--- config.mk ---
export PLATFORM = asap7
export DESIGN_NAME = wifi_boot_sequencer
export DESIGN_NICKNAME = d
export VERILOG_FILES = /design/src/rtl/wifi_boot_sequencer.sv
export SDC_FILE = /design/constraint.sdc
export NUM_CORES = 1
export LEC_CHECK = 0
export BUFFER_PORTS_ARGS = -buffer_cell BUFx2_ASAP7_75t_R
export CORE_ASPECT_RATIO = 1.4
export CORE_MARGIN = 1
export CORE_UTILIZATION = 55
export CORNER = TC
export CTS_CLUSTER_DIAMETER = 25
export CTS_CLUSTER_SIZE = 24
export DETAILED_ROUTE_END_ITERATION = 8
export PLACE_DENSITY = 0.76
export SLEW_MARGIN = 5
export SYNTH_ARGS = -nofsm -noshare
export SYNTH_HDL_FRONTEND = slang
export SYNTH_SLANG_ARGS = --single-unit
--- constraint.sdc ---
# times in ps, capacitances in fF
create_clock -name clk -period 450 [get_ports clk]
set_input_delay 135 -clock clk [delete_from_list [all_inputs] [get_ports clk]]
set_output_delay 135 -clock clk [all_outputs]
set_load 2 [all_outputs]
--- src/rtl/wifi_boot_sequencer.sv ---
// WiFi module boot sequencer: pulses the module reset, then waits for the "ready" token with retries.
// Optional WIFI_BOOT_AUTOSTART_EN: boot automatically on the first cycle after reset releases.
module wifi_boot_sequencer #(
  parameter int RESET_CYCLES = 500000,
  parameter int BOOT_TIMEOUT = 150000000,
  parameter int MAX_RETRIES  = 3
) (
  input  logic       clk,
  input  logic       reset,
  input  logic       start,
  input  logic       rx_valid,
  input  logic [7:0] rx_data,
  output logic       wifi_reset,
  output logic       busy,
  output logic       ready,
  output logic       fail,
  output logic [1:0] retry_count
);

  localparam int TMAX = (RESET_CYCLES > BOOT_TIMEOUT) ? RESET_CYCLES : BOOT_TIMEOUT;
  localparam int TW   = $clog2(TMAX + 1);
  localparam logic [TW-1:0] RST_LAST  = TW'(RESET_CYCLES - 1);
  localparam logic [TW-1:0] BOOT_LAST = TW'(BOOT_TIMEOUT - 1);

  typedef enum logic [2:0] {IDLE, RST, BOOT, READY, FAIL} state_t;

  state_t        state, state_nxt;
  logic [TW-1:0] timer, timer_nxt;
  logic [2:0]    idx, idx_nxt;
  logic [1:0]    retry_nxt;
  logic          go;

`ifdef WIFI_BOOT_AUTOSTART_EN
  // High for the last reset cycle's successor only: the first free-running cycle.
  logic first;
  always_ff @(posedge clk) first <= reset;
  assign go = start | first;
`else
  assign go = start;
`endif

  function automatic logic [7:0] tok(input logic [2:0] i);
    case (i)
      3'd0:    tok = 8'h72;
      3'd1:    tok = 8'h65;
      3'd2:    tok = 8'h61;
      3'd3:    tok = 8'h64;
      default: tok = 8'h79;
    endcase
  endfunction

  always_ff @(posedge clk) begin
    if (reset) begin
      state       <= IDLE;
      timer       <= '0;
      idx         <= '0;
      retry_count <= '0;
    end else begin
      state       <= state_nxt;
      timer       <= timer_nxt;
      idx         <= idx_nxt;
      retry_count <= retry_nxt;
    end
  end

  always_comb begin
    state_nxt = state;
    timer_nxt = timer;
    idx_nxt   = idx;
    retry_nxt = retry_count;
    case (state)
      IDLE, READY, FAIL: begin
        if (go) begin
          state_nxt = RST;
          timer_nxt = '0;
          idx_nxt   = '0;
          retry_nxt = '0;
        end
      end
      RST: begin
        if (timer == RST_LAST) begin
          state_nxt = BOOT;
          timer_nxt = '0;
          idx_nxt   = '0;
        end else begin
          timer_nxt = timer + TW'(1);
        end
      end
      BOOT: begin
        timer_nxt = timer + TW'(1);
        if (rx_valid) begin
          if (rx_data == tok(idx))  idx_nxt = idx + 3'd1;
          else if (rx_data == 8'h72) idx_nxt = 3'd1;
          else                       idx_nxt = 3'd0;
        end
        // A token completing on the timeout cycle takes priority over the retry.
        if (rx_valid && idx == 3'd4 && rx_data == 8'h79) begin
          state_nxt = READY;
          timer_nxt = '0;
          idx_nxt   = '0;
        end else if (timer == BOOT_LAST) begin
          timer_nxt = '0;
          idx_nxt   = '0;
          if (int'(retry_count) < MAX_RETRIES) begin
            state_nxt = RST;
            retry_nxt = (retry_count == 2'd3) ? 2'd3 : retry_count + 2'd1;
          end else begin
            state_nxt = FAIL;
          end
        end
      end
      default: state_nxt = IDLE;
    endcase
  end

  assign wifi_reset = (state != RST);
  assign busy       = (state == RST) || (state == BOOT);
  assign ready      = (state == READY);
  assign fail       = (state == FAIL);

endmodule

=== Yosys cells after proc, flatten, opt, wreduce, memory -nomap -nowiden ===
Index checks and enable logic that the tools add are counted.

* Multiplexer cells: 28
* Reduce and logical (&&, ||, !) cells: 12
* $lt $le $gt $ge: 1
* Add/subtract/negate cells: 3
* Eq/ne operators: 22

{| class="wikitable"
|+ Operators with widths
! kind !! number
|-
| $mux 28 || 4
|-
| $pmux 28 s3 || 1
|-
| $mux 3 || 11
|-
| $add 28x1->28 const B || 1
|-
| $eq 28x19->1 const B || 1
|-
| $eq 28x28->1 const B || 1
|-
| $pmux 5 s4 || 1
|-
| $pmux 3 s3 || 2
|-
| $eq 8x7->1 const B || 2
|-
| $mux 8 || 2
|-
| $eq 3x2->1 const B || 4
|-
| $mux 2 || 5
|-
| $ne 2x2->1 const B || 5
|-
| $eq 8x8->1 || 1
|-
| $eq 3x1->1 const B || 2
|-
| $eq 3x3->1 const B || 2
|-
| $logic_not 3->1 || 2
|-
| $reduce_and 5->1 || 1
|-
| $ne 4x4->1 const B || 1
|-
| $pmux 2 s2 || 1
|-
| $reduce_and 4->1 || 1
|-
| $add 3x1->3 const B || 1
|-
| $ne 3x1->1 const B || 1
|-
| $ne 3x3->1 const B || 1
|-
| 11 further kinds || 12
|}

* Word-level logic and storage cells: 70
* Bits in registers: 36
* Output and inout bits: 6
* Input bits: 12

=== Depth between registers and ports, before layout ===
Gate-level depths: netlist of run 1.

* Depth after elaboration: 10
* Mapped depth: 9

=== Least setup slack after synthesis of run 1 ===
No wires, ideal clock.

* Kind: register -> register
* Start: register timer[3]
* End: register timer[26]
* Cell stages (with the launch flop): 8
* Setup slack: 58.1 ps
* Data arrival time: 376.9 ps
* Setup time: 14.9 ps
* Cell sequence: DFFHQNx1 > OR5x1 > OR3x1 > OR5x2 > OR5x1 > OR4x1 > XOR2x2 > AND2x4

* Longest elaborated chain between the ends: 4
* Elaborated cells between the ends (all ways): 7
* Those cells by class: add/sub (1); eq/ne (2); mux (4)

{| class="wikitable"
|+ Ends and longest elaborated chain
! item !! line !! RTL
|-
| start, declared || 28 || <nowiki>logic [TW-1:0] timer, timer_nxt;</nowiki>
|-
| start signal, assigned || 60 || <nowiki>timer <= timer_nxt;</nowiki>
|-
| $add 28x1->28 or $eq 28x28->1 (tied branches) || 86, 90, 101 ||
|-
| $mux 28 || 101 || <nowiki>end else if (timer == BOOT_LAST) begin</nowiki>
|-
| $mux 28 || 97 || <nowiki>if (rx_valid && idx == 3'd4 && rx_data == 8'h79) begin</nowiki>
|-
| $pmux 28 s3 * || 71 || <nowiki>case (state)</nowiki>
|}

Mark *: on every way between the ends. The rest lies on a longest branch, timed or not.
A chain may end at the register's enable or synchronous reset.

=== Worst setup path after layout of run 1 ===
Same ends and word-level chain as after synthesis.

==> results of run 1 <==
## power by group
group / total, uW / internal [uW] / switching, uW / leakage (uW)
Clock: 92.8 / 59.3 / 33.5 / 0.00191
Combinational: 111 / 47.5 / 63.6 / 0.0218
Sequential: 115 / 105 / 9.92 / 0.00790
## sequential cells by signal (all words and copies together), names as in the netlist
signal       cells
idx              3
timer           28
retry_count      2
state            3
## critical path: cells and delay by family (launching register included)
family,cells,cell delay (ps)
and+or+nand+nor,6,299
xor gates and xnor gates,1,38
DFF,1,69
## area by class of cell
type | instances | area share
inverter | 23 | 0.0288
clock buffer | 8 | 0.0388
sequential | 36 | 0.300
multi-input combinational | 177 | 0.538
timing repair buffer | 19 | 0.0405
tap | 64 | 0.0534
## cells in the mapped netlist (all sizes together)
cell type	number	area, sq um
AO32	2	0.233
AND2	21	1.95
NOR3	4	0.642
NAND2	16	1.40
AND3	18	1.57
NOR2	5	0.437
INV	23	1.01
OR5	7	0.831
BUF	8	0.583
AOI21	5	0.583
AND4	8	0.816
OA211	3	0.350
DFFHQN	36	10.5
OR3	22	1.94
XOR2	12	1.92
AND5	6	0.700
XNOR2	6	0.977
OA21	4	0.408
OR2	8	0.729
NAND3	2	0.321
OAI21	7	0.816
AO22	2	0.262
OA22	1	0.146
OAI22	1	0.146
AO21	12	1.05
AOI211	1	0.175
OR4	4	0.408
## logic make-up (layout without fill, tap and decap cells)
| family | Yosys count | count (layout) | synth area share |
|---|---|---|---|
| simple gates | 121 | 121 | 0.380 |
| compound gates | 38 | 38 | 0.135 |
| flops | 36 | 36 | 0.340 |
| buf+inv | 31 | 50 | 0.0514 |
| xor+xnor | 18 | 18 | 0.0939 |
## worst paths after layout
| kind | endpoint | cells past startpoint | slack, ps | startpoint |
|---|---|---|---|---|
| worst max-delay path | timer[26] | 7 | 34 | timer[3] |
| worst max register to register | timer[26] | 7 | 34 | timer[3] |
| worst min register to register | retry_count[1] | 1 | 60 | retry_count[1] |
| worst min-delay path | retry_count[1] | 1 | 60 | retry_count[1] |
## metrics by stage
step	total power [uW]	worst slack [ps]
finish	318	33.6
global route	328	24.4
CTS	319	35.0
detailed placement	230	30.9
global placement	229	31.3
floorplan	212	58.1
## routing by layer
metal / global-route usage / vias to the layer above / part of all wire
M2: 0.142 / 1172 / 0.36
M7: 0 / - / 0
M3: 0.163 / 87 / 0.55
M4: 0.0196 / 17 / 0.062
M5: 0.0220 / 0 / 0.023
M6: 0 / 0 / 0
M1: - / 893 / -
==> impl_results.md, run 1 <==
- DR WL M3: 285 um
- Final #Nets: 274
- Synth warn: 1
- Port Buf Inserts: 17
- Post-CTS setup buffers: 0
- Post-CTS sizing: 0
- Share of the core filled with cells: 0.646
- Synthesized area per cell: roughly 0.13 sq um
- Mapped Area: 30.9 sq um
- Setup TNS: 0 ps
- Chip Width: approximately 8.3 um
- Worst rel slew slack: 0.770
- WL/cell: 1.57 um
- Post-place instance area: approximately 34 sq um
- Synth Net Count: 256
- Fin. max-slew vios: 0
- Cts bufs inserted: 5
- Total leakage power: 0.0316 uW
- Total track usage: 0.0721
- Distinct cell type count after synthesis: 32
- RSZ-0062 raised after global routing: false
- Storage element area: roughly 10 sq um
- Arrival @ worst endpoint: around 460 ps
- CTS root buf: BUFx2
- Final period util: 0.925
- Most frequent cells in the layout: 36 x DFFHQNx1, 23 x INVx1, 22 x BUFx2, 21 x OR3x1, 19 x AND2x2
- Area growth, synth to finish: 13.1%
- Worst Path Required: 494 ps
- Setup-failing EPs final: 0
- DRC Markers: 0
- DR vias/cell: 6.63
- DP HPWL: 398 um
- Crit path launch type: flip-flop
- Row count: 32
- CTS sink cnt: 36
- Setup CP Type: flip-flop to flip-flop
- MaxCap Viol Count: 0
- DRT iter0 DRCs: 29
- WL final: 515 um
- Mapped Cells: 244
- Hold Violations, Final: 0
- M4 routed WL: 32 um
- CP most frequent cell: OR5x1
- CTS tree: built
- Worst slew pin tran: 73.7 ps
- Synth Register Bits: 36
- Placer Congestion: between 0.5 and 0.6
- Critical path fanouts, max: 5
- Max Clk Rate: about 2400 MHz
- Fraction of layout cells with a size suffix above 1: 0.316
- Worst skew pair latency: 54 ps
- H-tree Lvls: 2
- Maximum buffer depth of the clock tree: 2
- Placed instance count: ~320
- Design Area, Final: 35.0 sq um
- Finished Layout Cells: 327
- Wl on M2: 185 um
- # fillers: ~320
- Seq/Total Area, Yosys: 0.340
- Pwr Density: 9110 mW/mm^2
- ANT nets after route: 0
- Hold crit path type: flip-flop to flip-flop
- Largest net degree at the start of global routing: 27
- Die Span Y: roughly 11 um
- Hold_buf cts: 0
- IO Pins: 18
- Total die area: a little over 90 sq um
- Core Box Area: 54.1 sq um
- Multi-input combinational cell area: 18.8 sq um
- Initial Util: 0.571
- Skew final: 5.93 ps
- Total congestion overflow: 0
- Most common cell after layout, fill and taps aside: DFFHQNx1
- Via count: 2169
- Endpoint class of the critical path: flip-flop
- Critical path's slowest cell: DFFHQNx1
- Antenna Cells: 0
- Detailed Routing Iterations Pass 1: 3
- Status: finished clean
- Clock Pin Slew Worst Setup and Hold Paths: between 30 and 40 ps
- First-pass GRT wire length: around 870 um
- Worst path max stage delay: 69 ps
- Vias in the first global route: around 2100
- Peak VDD IR: between 3 and 4 mV
- CP Cell Sequence: OR5x1 > OR3x1 > OR5x2 > OR5x1 > OR4x1 > XOR2x2 > AND2x4
- Hold WS: between 60 and 70 ps
- Clock period minus worst slack: 416 ps
Power figures use the tool's default switching activity.
==> run 2, diff against run 1 <==
--- a/config.mk
+++ b/config.mk
@@ -5,6 +5,7 @@
 export SDC_FILE = /design/constraint.sdc
 export NUM_CORES = 1
 export LEC_CHECK = 0
+export ABC_AREA = 1
 export BUFFER_PORTS_ARGS = -buffer_cell BUFx2_ASAP7_75t_R
 export CORE_ASPECT_RATIO = 1.4
 export CORE_MARGIN = 1
@@ -13,7 +14,8 @@
 export CTS_CLUSTER_DIAMETER = 25
 export CTS_CLUSTER_SIZE = 24
 export DETAILED_ROUTE_END_ITERATION = 8
-export PLACE_DENSITY = 0.76
+export HOLD_SLACK_MARGIN = 12.0
+export PLACE_DENSITY = 0.74
 export SLEW_MARGIN = 5
 export SYNTH_ARGS = -nofsm -noshare
 export SYNTH_HDL_FRONTEND = slang
==> run 2 against run 1 <==
Compared with the run above:
- register-to-register slack improved by 75 ps
- wire length grew 64%
- setup slack got worse by 1.3 ps
- final cell count increased by 59%
- clock skew fell by 3.0 ps
- flip-flop and latch count did not move
- largest cell class unchanged
- highest routed layer unchanged
==> impl_results.md, run 2 <==
- Chip Width: 10.0 um
- Critical path buffers and inverters: 4
- Wl on M2: 275 um
- Final #Nets: 449
- Antenna Cells: 0
- Synth area leaders: DFFHQNx1 21%, NAND2x1 12%, NOR2x1 11%, NOR2x2 7.7%, NAND3x1 6.2%
- Distinct cell type count after synthesis: 32
- Main combinational cell family by area after synthesis: simple AND/OR/NAND/NOR gates
- Setup TNS: 0 ps
- M4 routed WL: ~40 um
- Hold crit path type: flip-flop to flip-flop
- Setup CP Type: flip-flop to primary output
- Final period util: 0.928
- Multi-input combinational cell area: roughly 34 sq um
- Top-count cell post-synth: NAND2x1
- Switch Pwr: roughly 170 uW
- DRC Markers: 0
- Synth Net Count: between 400 and 500
- Post-CTS sizing: 0
- CTS sink cnt: 36
- Mapped Area: 49.2 sq um
- CP Cell Sequence: INVx4 > AND3x1 > INVx3 > AND2x2 > INVx1 > BUFx2
- Peak VDD IR: 2.17 mV
- GR Util M2: 0.148
- DR vias/cell: approximately 6.1
- Critical path's slowest cell: DFFHQNx1
- Area growth, synth to finish: 6.48%
- Clock Pin Slew Worst Setup and Hold Paths: approximately 22 ps
- Worst Path Required: between 300 and 400 ps
- Clk pwr share: 0.174
- Sequential Power Share: 0.336
- Top_reg_cell synth: DFFHQNx1
- Mapped Cells: 422
- Fraction of layout cells with a size suffix above 1: 0.265
- # fillers: 499
- DR WL M3: 511 um
- Cts bufs inserted: 5
- Synth warn: 1
- Asr flop ratio synth: 0
- Most common cell after layout, fill and taps aside: NAND2x1
- Total track usage: 0.0837
- Largest registers: timer x28, idx x3, state x3
- Pwr Density: around 7000 mW/mm^2
- M4 usage: 0.0184
- Hold Violations, Final: 0
- Largest register FFs: 28
- WL final: approximately 840 um
- Via count: between 3000 and 4000
- MaxCap Viol Count: 0
- Top reg by flops: timer
- Vias in the first global route: 3175
- Fin. max-slew vios: 0
- WL/cell: 1.62 um
- Gate power share: 0.490
- P_int: 200 uW
- Synth Register Bits: 36
- Post-synth top area share: 0.213
- CP top delay family: simple AND/OR/NAND/NOR gates
- DRT iter0 DRCs: 30
- CTS tree: built
- Worst slew pin tran: 137 ps
- Total congestion overflow: 0
- Busiest grt layer: M3
- Detailed Routing Iterations Pass 1: 3
- Most frequent cells in the layout: 69 x NAND2x1, 63 x NOR2x1, 47 x INVx1, 36 x DFFHQNx1, 26 x NOR2x2
- Endpoint class of the critical path: primary output
- H-tree Lvls: 2
- DP HPWL: slightly above 700 um
- Post-synthesis adder-cell area fraction: 0
- Worst rel slew slack: 0.571
- Clock period minus worst slack: 418 ps
- Total leakage power: around 0.043 uW
- Simple-Gate Fraction of Synth Area: 0.483
- Initial Util: 0.560
- Crit path launch type: flip-flop
- CTS root buf: BUFx4
- Post-CTS setup buffers: 0
- Routing usage on M3: 0.209
- Max Clk Rate: 2390 MHz
- Largest net degree at the start of global routing: 14
- IO Pins: 18
- Placer Congestion: 0.576
- Synth area leader: DFFHQNx1
- Core Box Area: 87.9 sq um
- Xor/xnor share of the synthesized area: 0.0690
- ANT nets after route: 0
- First-pass GRT wire length: 1.42 mm
- Hold_buf cts: 0
- Seq/Total Area, Yosys: 0.213
- Worst skew pair latency: 56 ps
- Total die area: 132 sq um
- Maximum buffer depth of the clock tree: 2
- Synthesized area per cell: 0.117 sq um
- Storage element area: 10.5 sq um
- Port Buf Inserts: 17
- Net Sw Frac: 0.454
- Share of the core filled with cells: 0.597
- Status: finished clean
- Commonest cells in the netlist: 69 x NAND2x1, 63 x NOR2x1, 47 x INVx1
- Critical path fanouts, max: 6
- Row count: between 40 and 50
- RSZ-0062 raised after global routing: false
- Worst path max stage delay: approximately 72 ps
- Arrival @ worst endpoint: 283 ps
- Setup-failing EPs final: 0
- Skew final: approximately 2.9 ps
- Compound-Gate Fraction of Synth Area: 0.141
- Die Span Y: 13.2 um
==> run 2: changes by cell type after synthesis, sizes merged, moves of 17 or more <==
cell / previous run / this run
NOR2: 5 / 89
NAND2: 16 / 74
INV: 23 / 60
AOI21: 5 / 25
OR3: 22 / 2
NAND3: 2 / 19
==> run 2: area by class of cell <==
type / count / area share
Sequential cell: 36 / 0.200
Tap cell: 82 / 0.0456
Multi-Input combinational cell: 313 / 0.651
Clock buffer: 7 / 0.0150
Timing Repair Buffer: 21 / 0.0325
Inverter: 60 / 0.0559
==> run 2: worst reg2reg max path: cells and delay by family (launching register included) <==
family | cells | stage delay [ps]
compound gates | 2 | 80
buf+inv | 3 | 84
flops | 1 | 72
simple gates | 3 | 93
==> run 2: cells by family (layout without fill, tap and decap cells) <==
logic type	count (synthesis)	count (layout)
simple gates	230	230
buf+inv	73	88
flops	36	36
compound gates	62	62
xor+xnor	21	21
==> run 2: power groups by stage <==
stage                     Combinational [uW]  Clock, uW  Sequential (uW)
final                                    179       63.6              123
after CTS                                181       63.7              123
after global routing                     188       66.7              123
after detailed placement                 180          0              127
after global placement                   180          0              127
after floorplan                          179          0              119
==> run 2: stage by stage <==
step | power (uW) | std cells | cell area, sq um | hold WS (ps) | worst slack, ps
after floorplan | 298 | 422 | 49.2 | 56.5 | 122
after global placement | 306 | 512 | 51.6 | 58.1 | 69.2
after detailed placement | 307 | 512 | 51.6 | 59.4 | 65.3
after CTS | 367 | 519 | 52.4 | 59.5 | 32.0
after global routing | 379 | 519 | 52.4 | 61.8 | 23.9
final | 366 | 519 | 52.4 | 58.8 | 32.4
==> run 2: routing by layer <==
| metal | vias up | share of wire |
|---|---|---|
| M7 | - | 0 |
| M6 | 0 | 0 |
| M5 | 0 | 0.018 |
| M4 | 20 | 0.047 |
| M3 | 95 | 0.61 |
| M2 | 1722 | 0.33 |
| M1 | 1338 | - |
==> run 2: path summary, 6_finish.rpt <==
path	slack [ps]	start	to	cells after the start
setup reg to reg	109	state[1]	timer[10]	8
hold / removal	59	retry_count[1]	retry_count[1]	1
setup / recovery	32	state[1]	busy	6
hold reg to reg	59	retry_count[1]	retry_count[1]	1
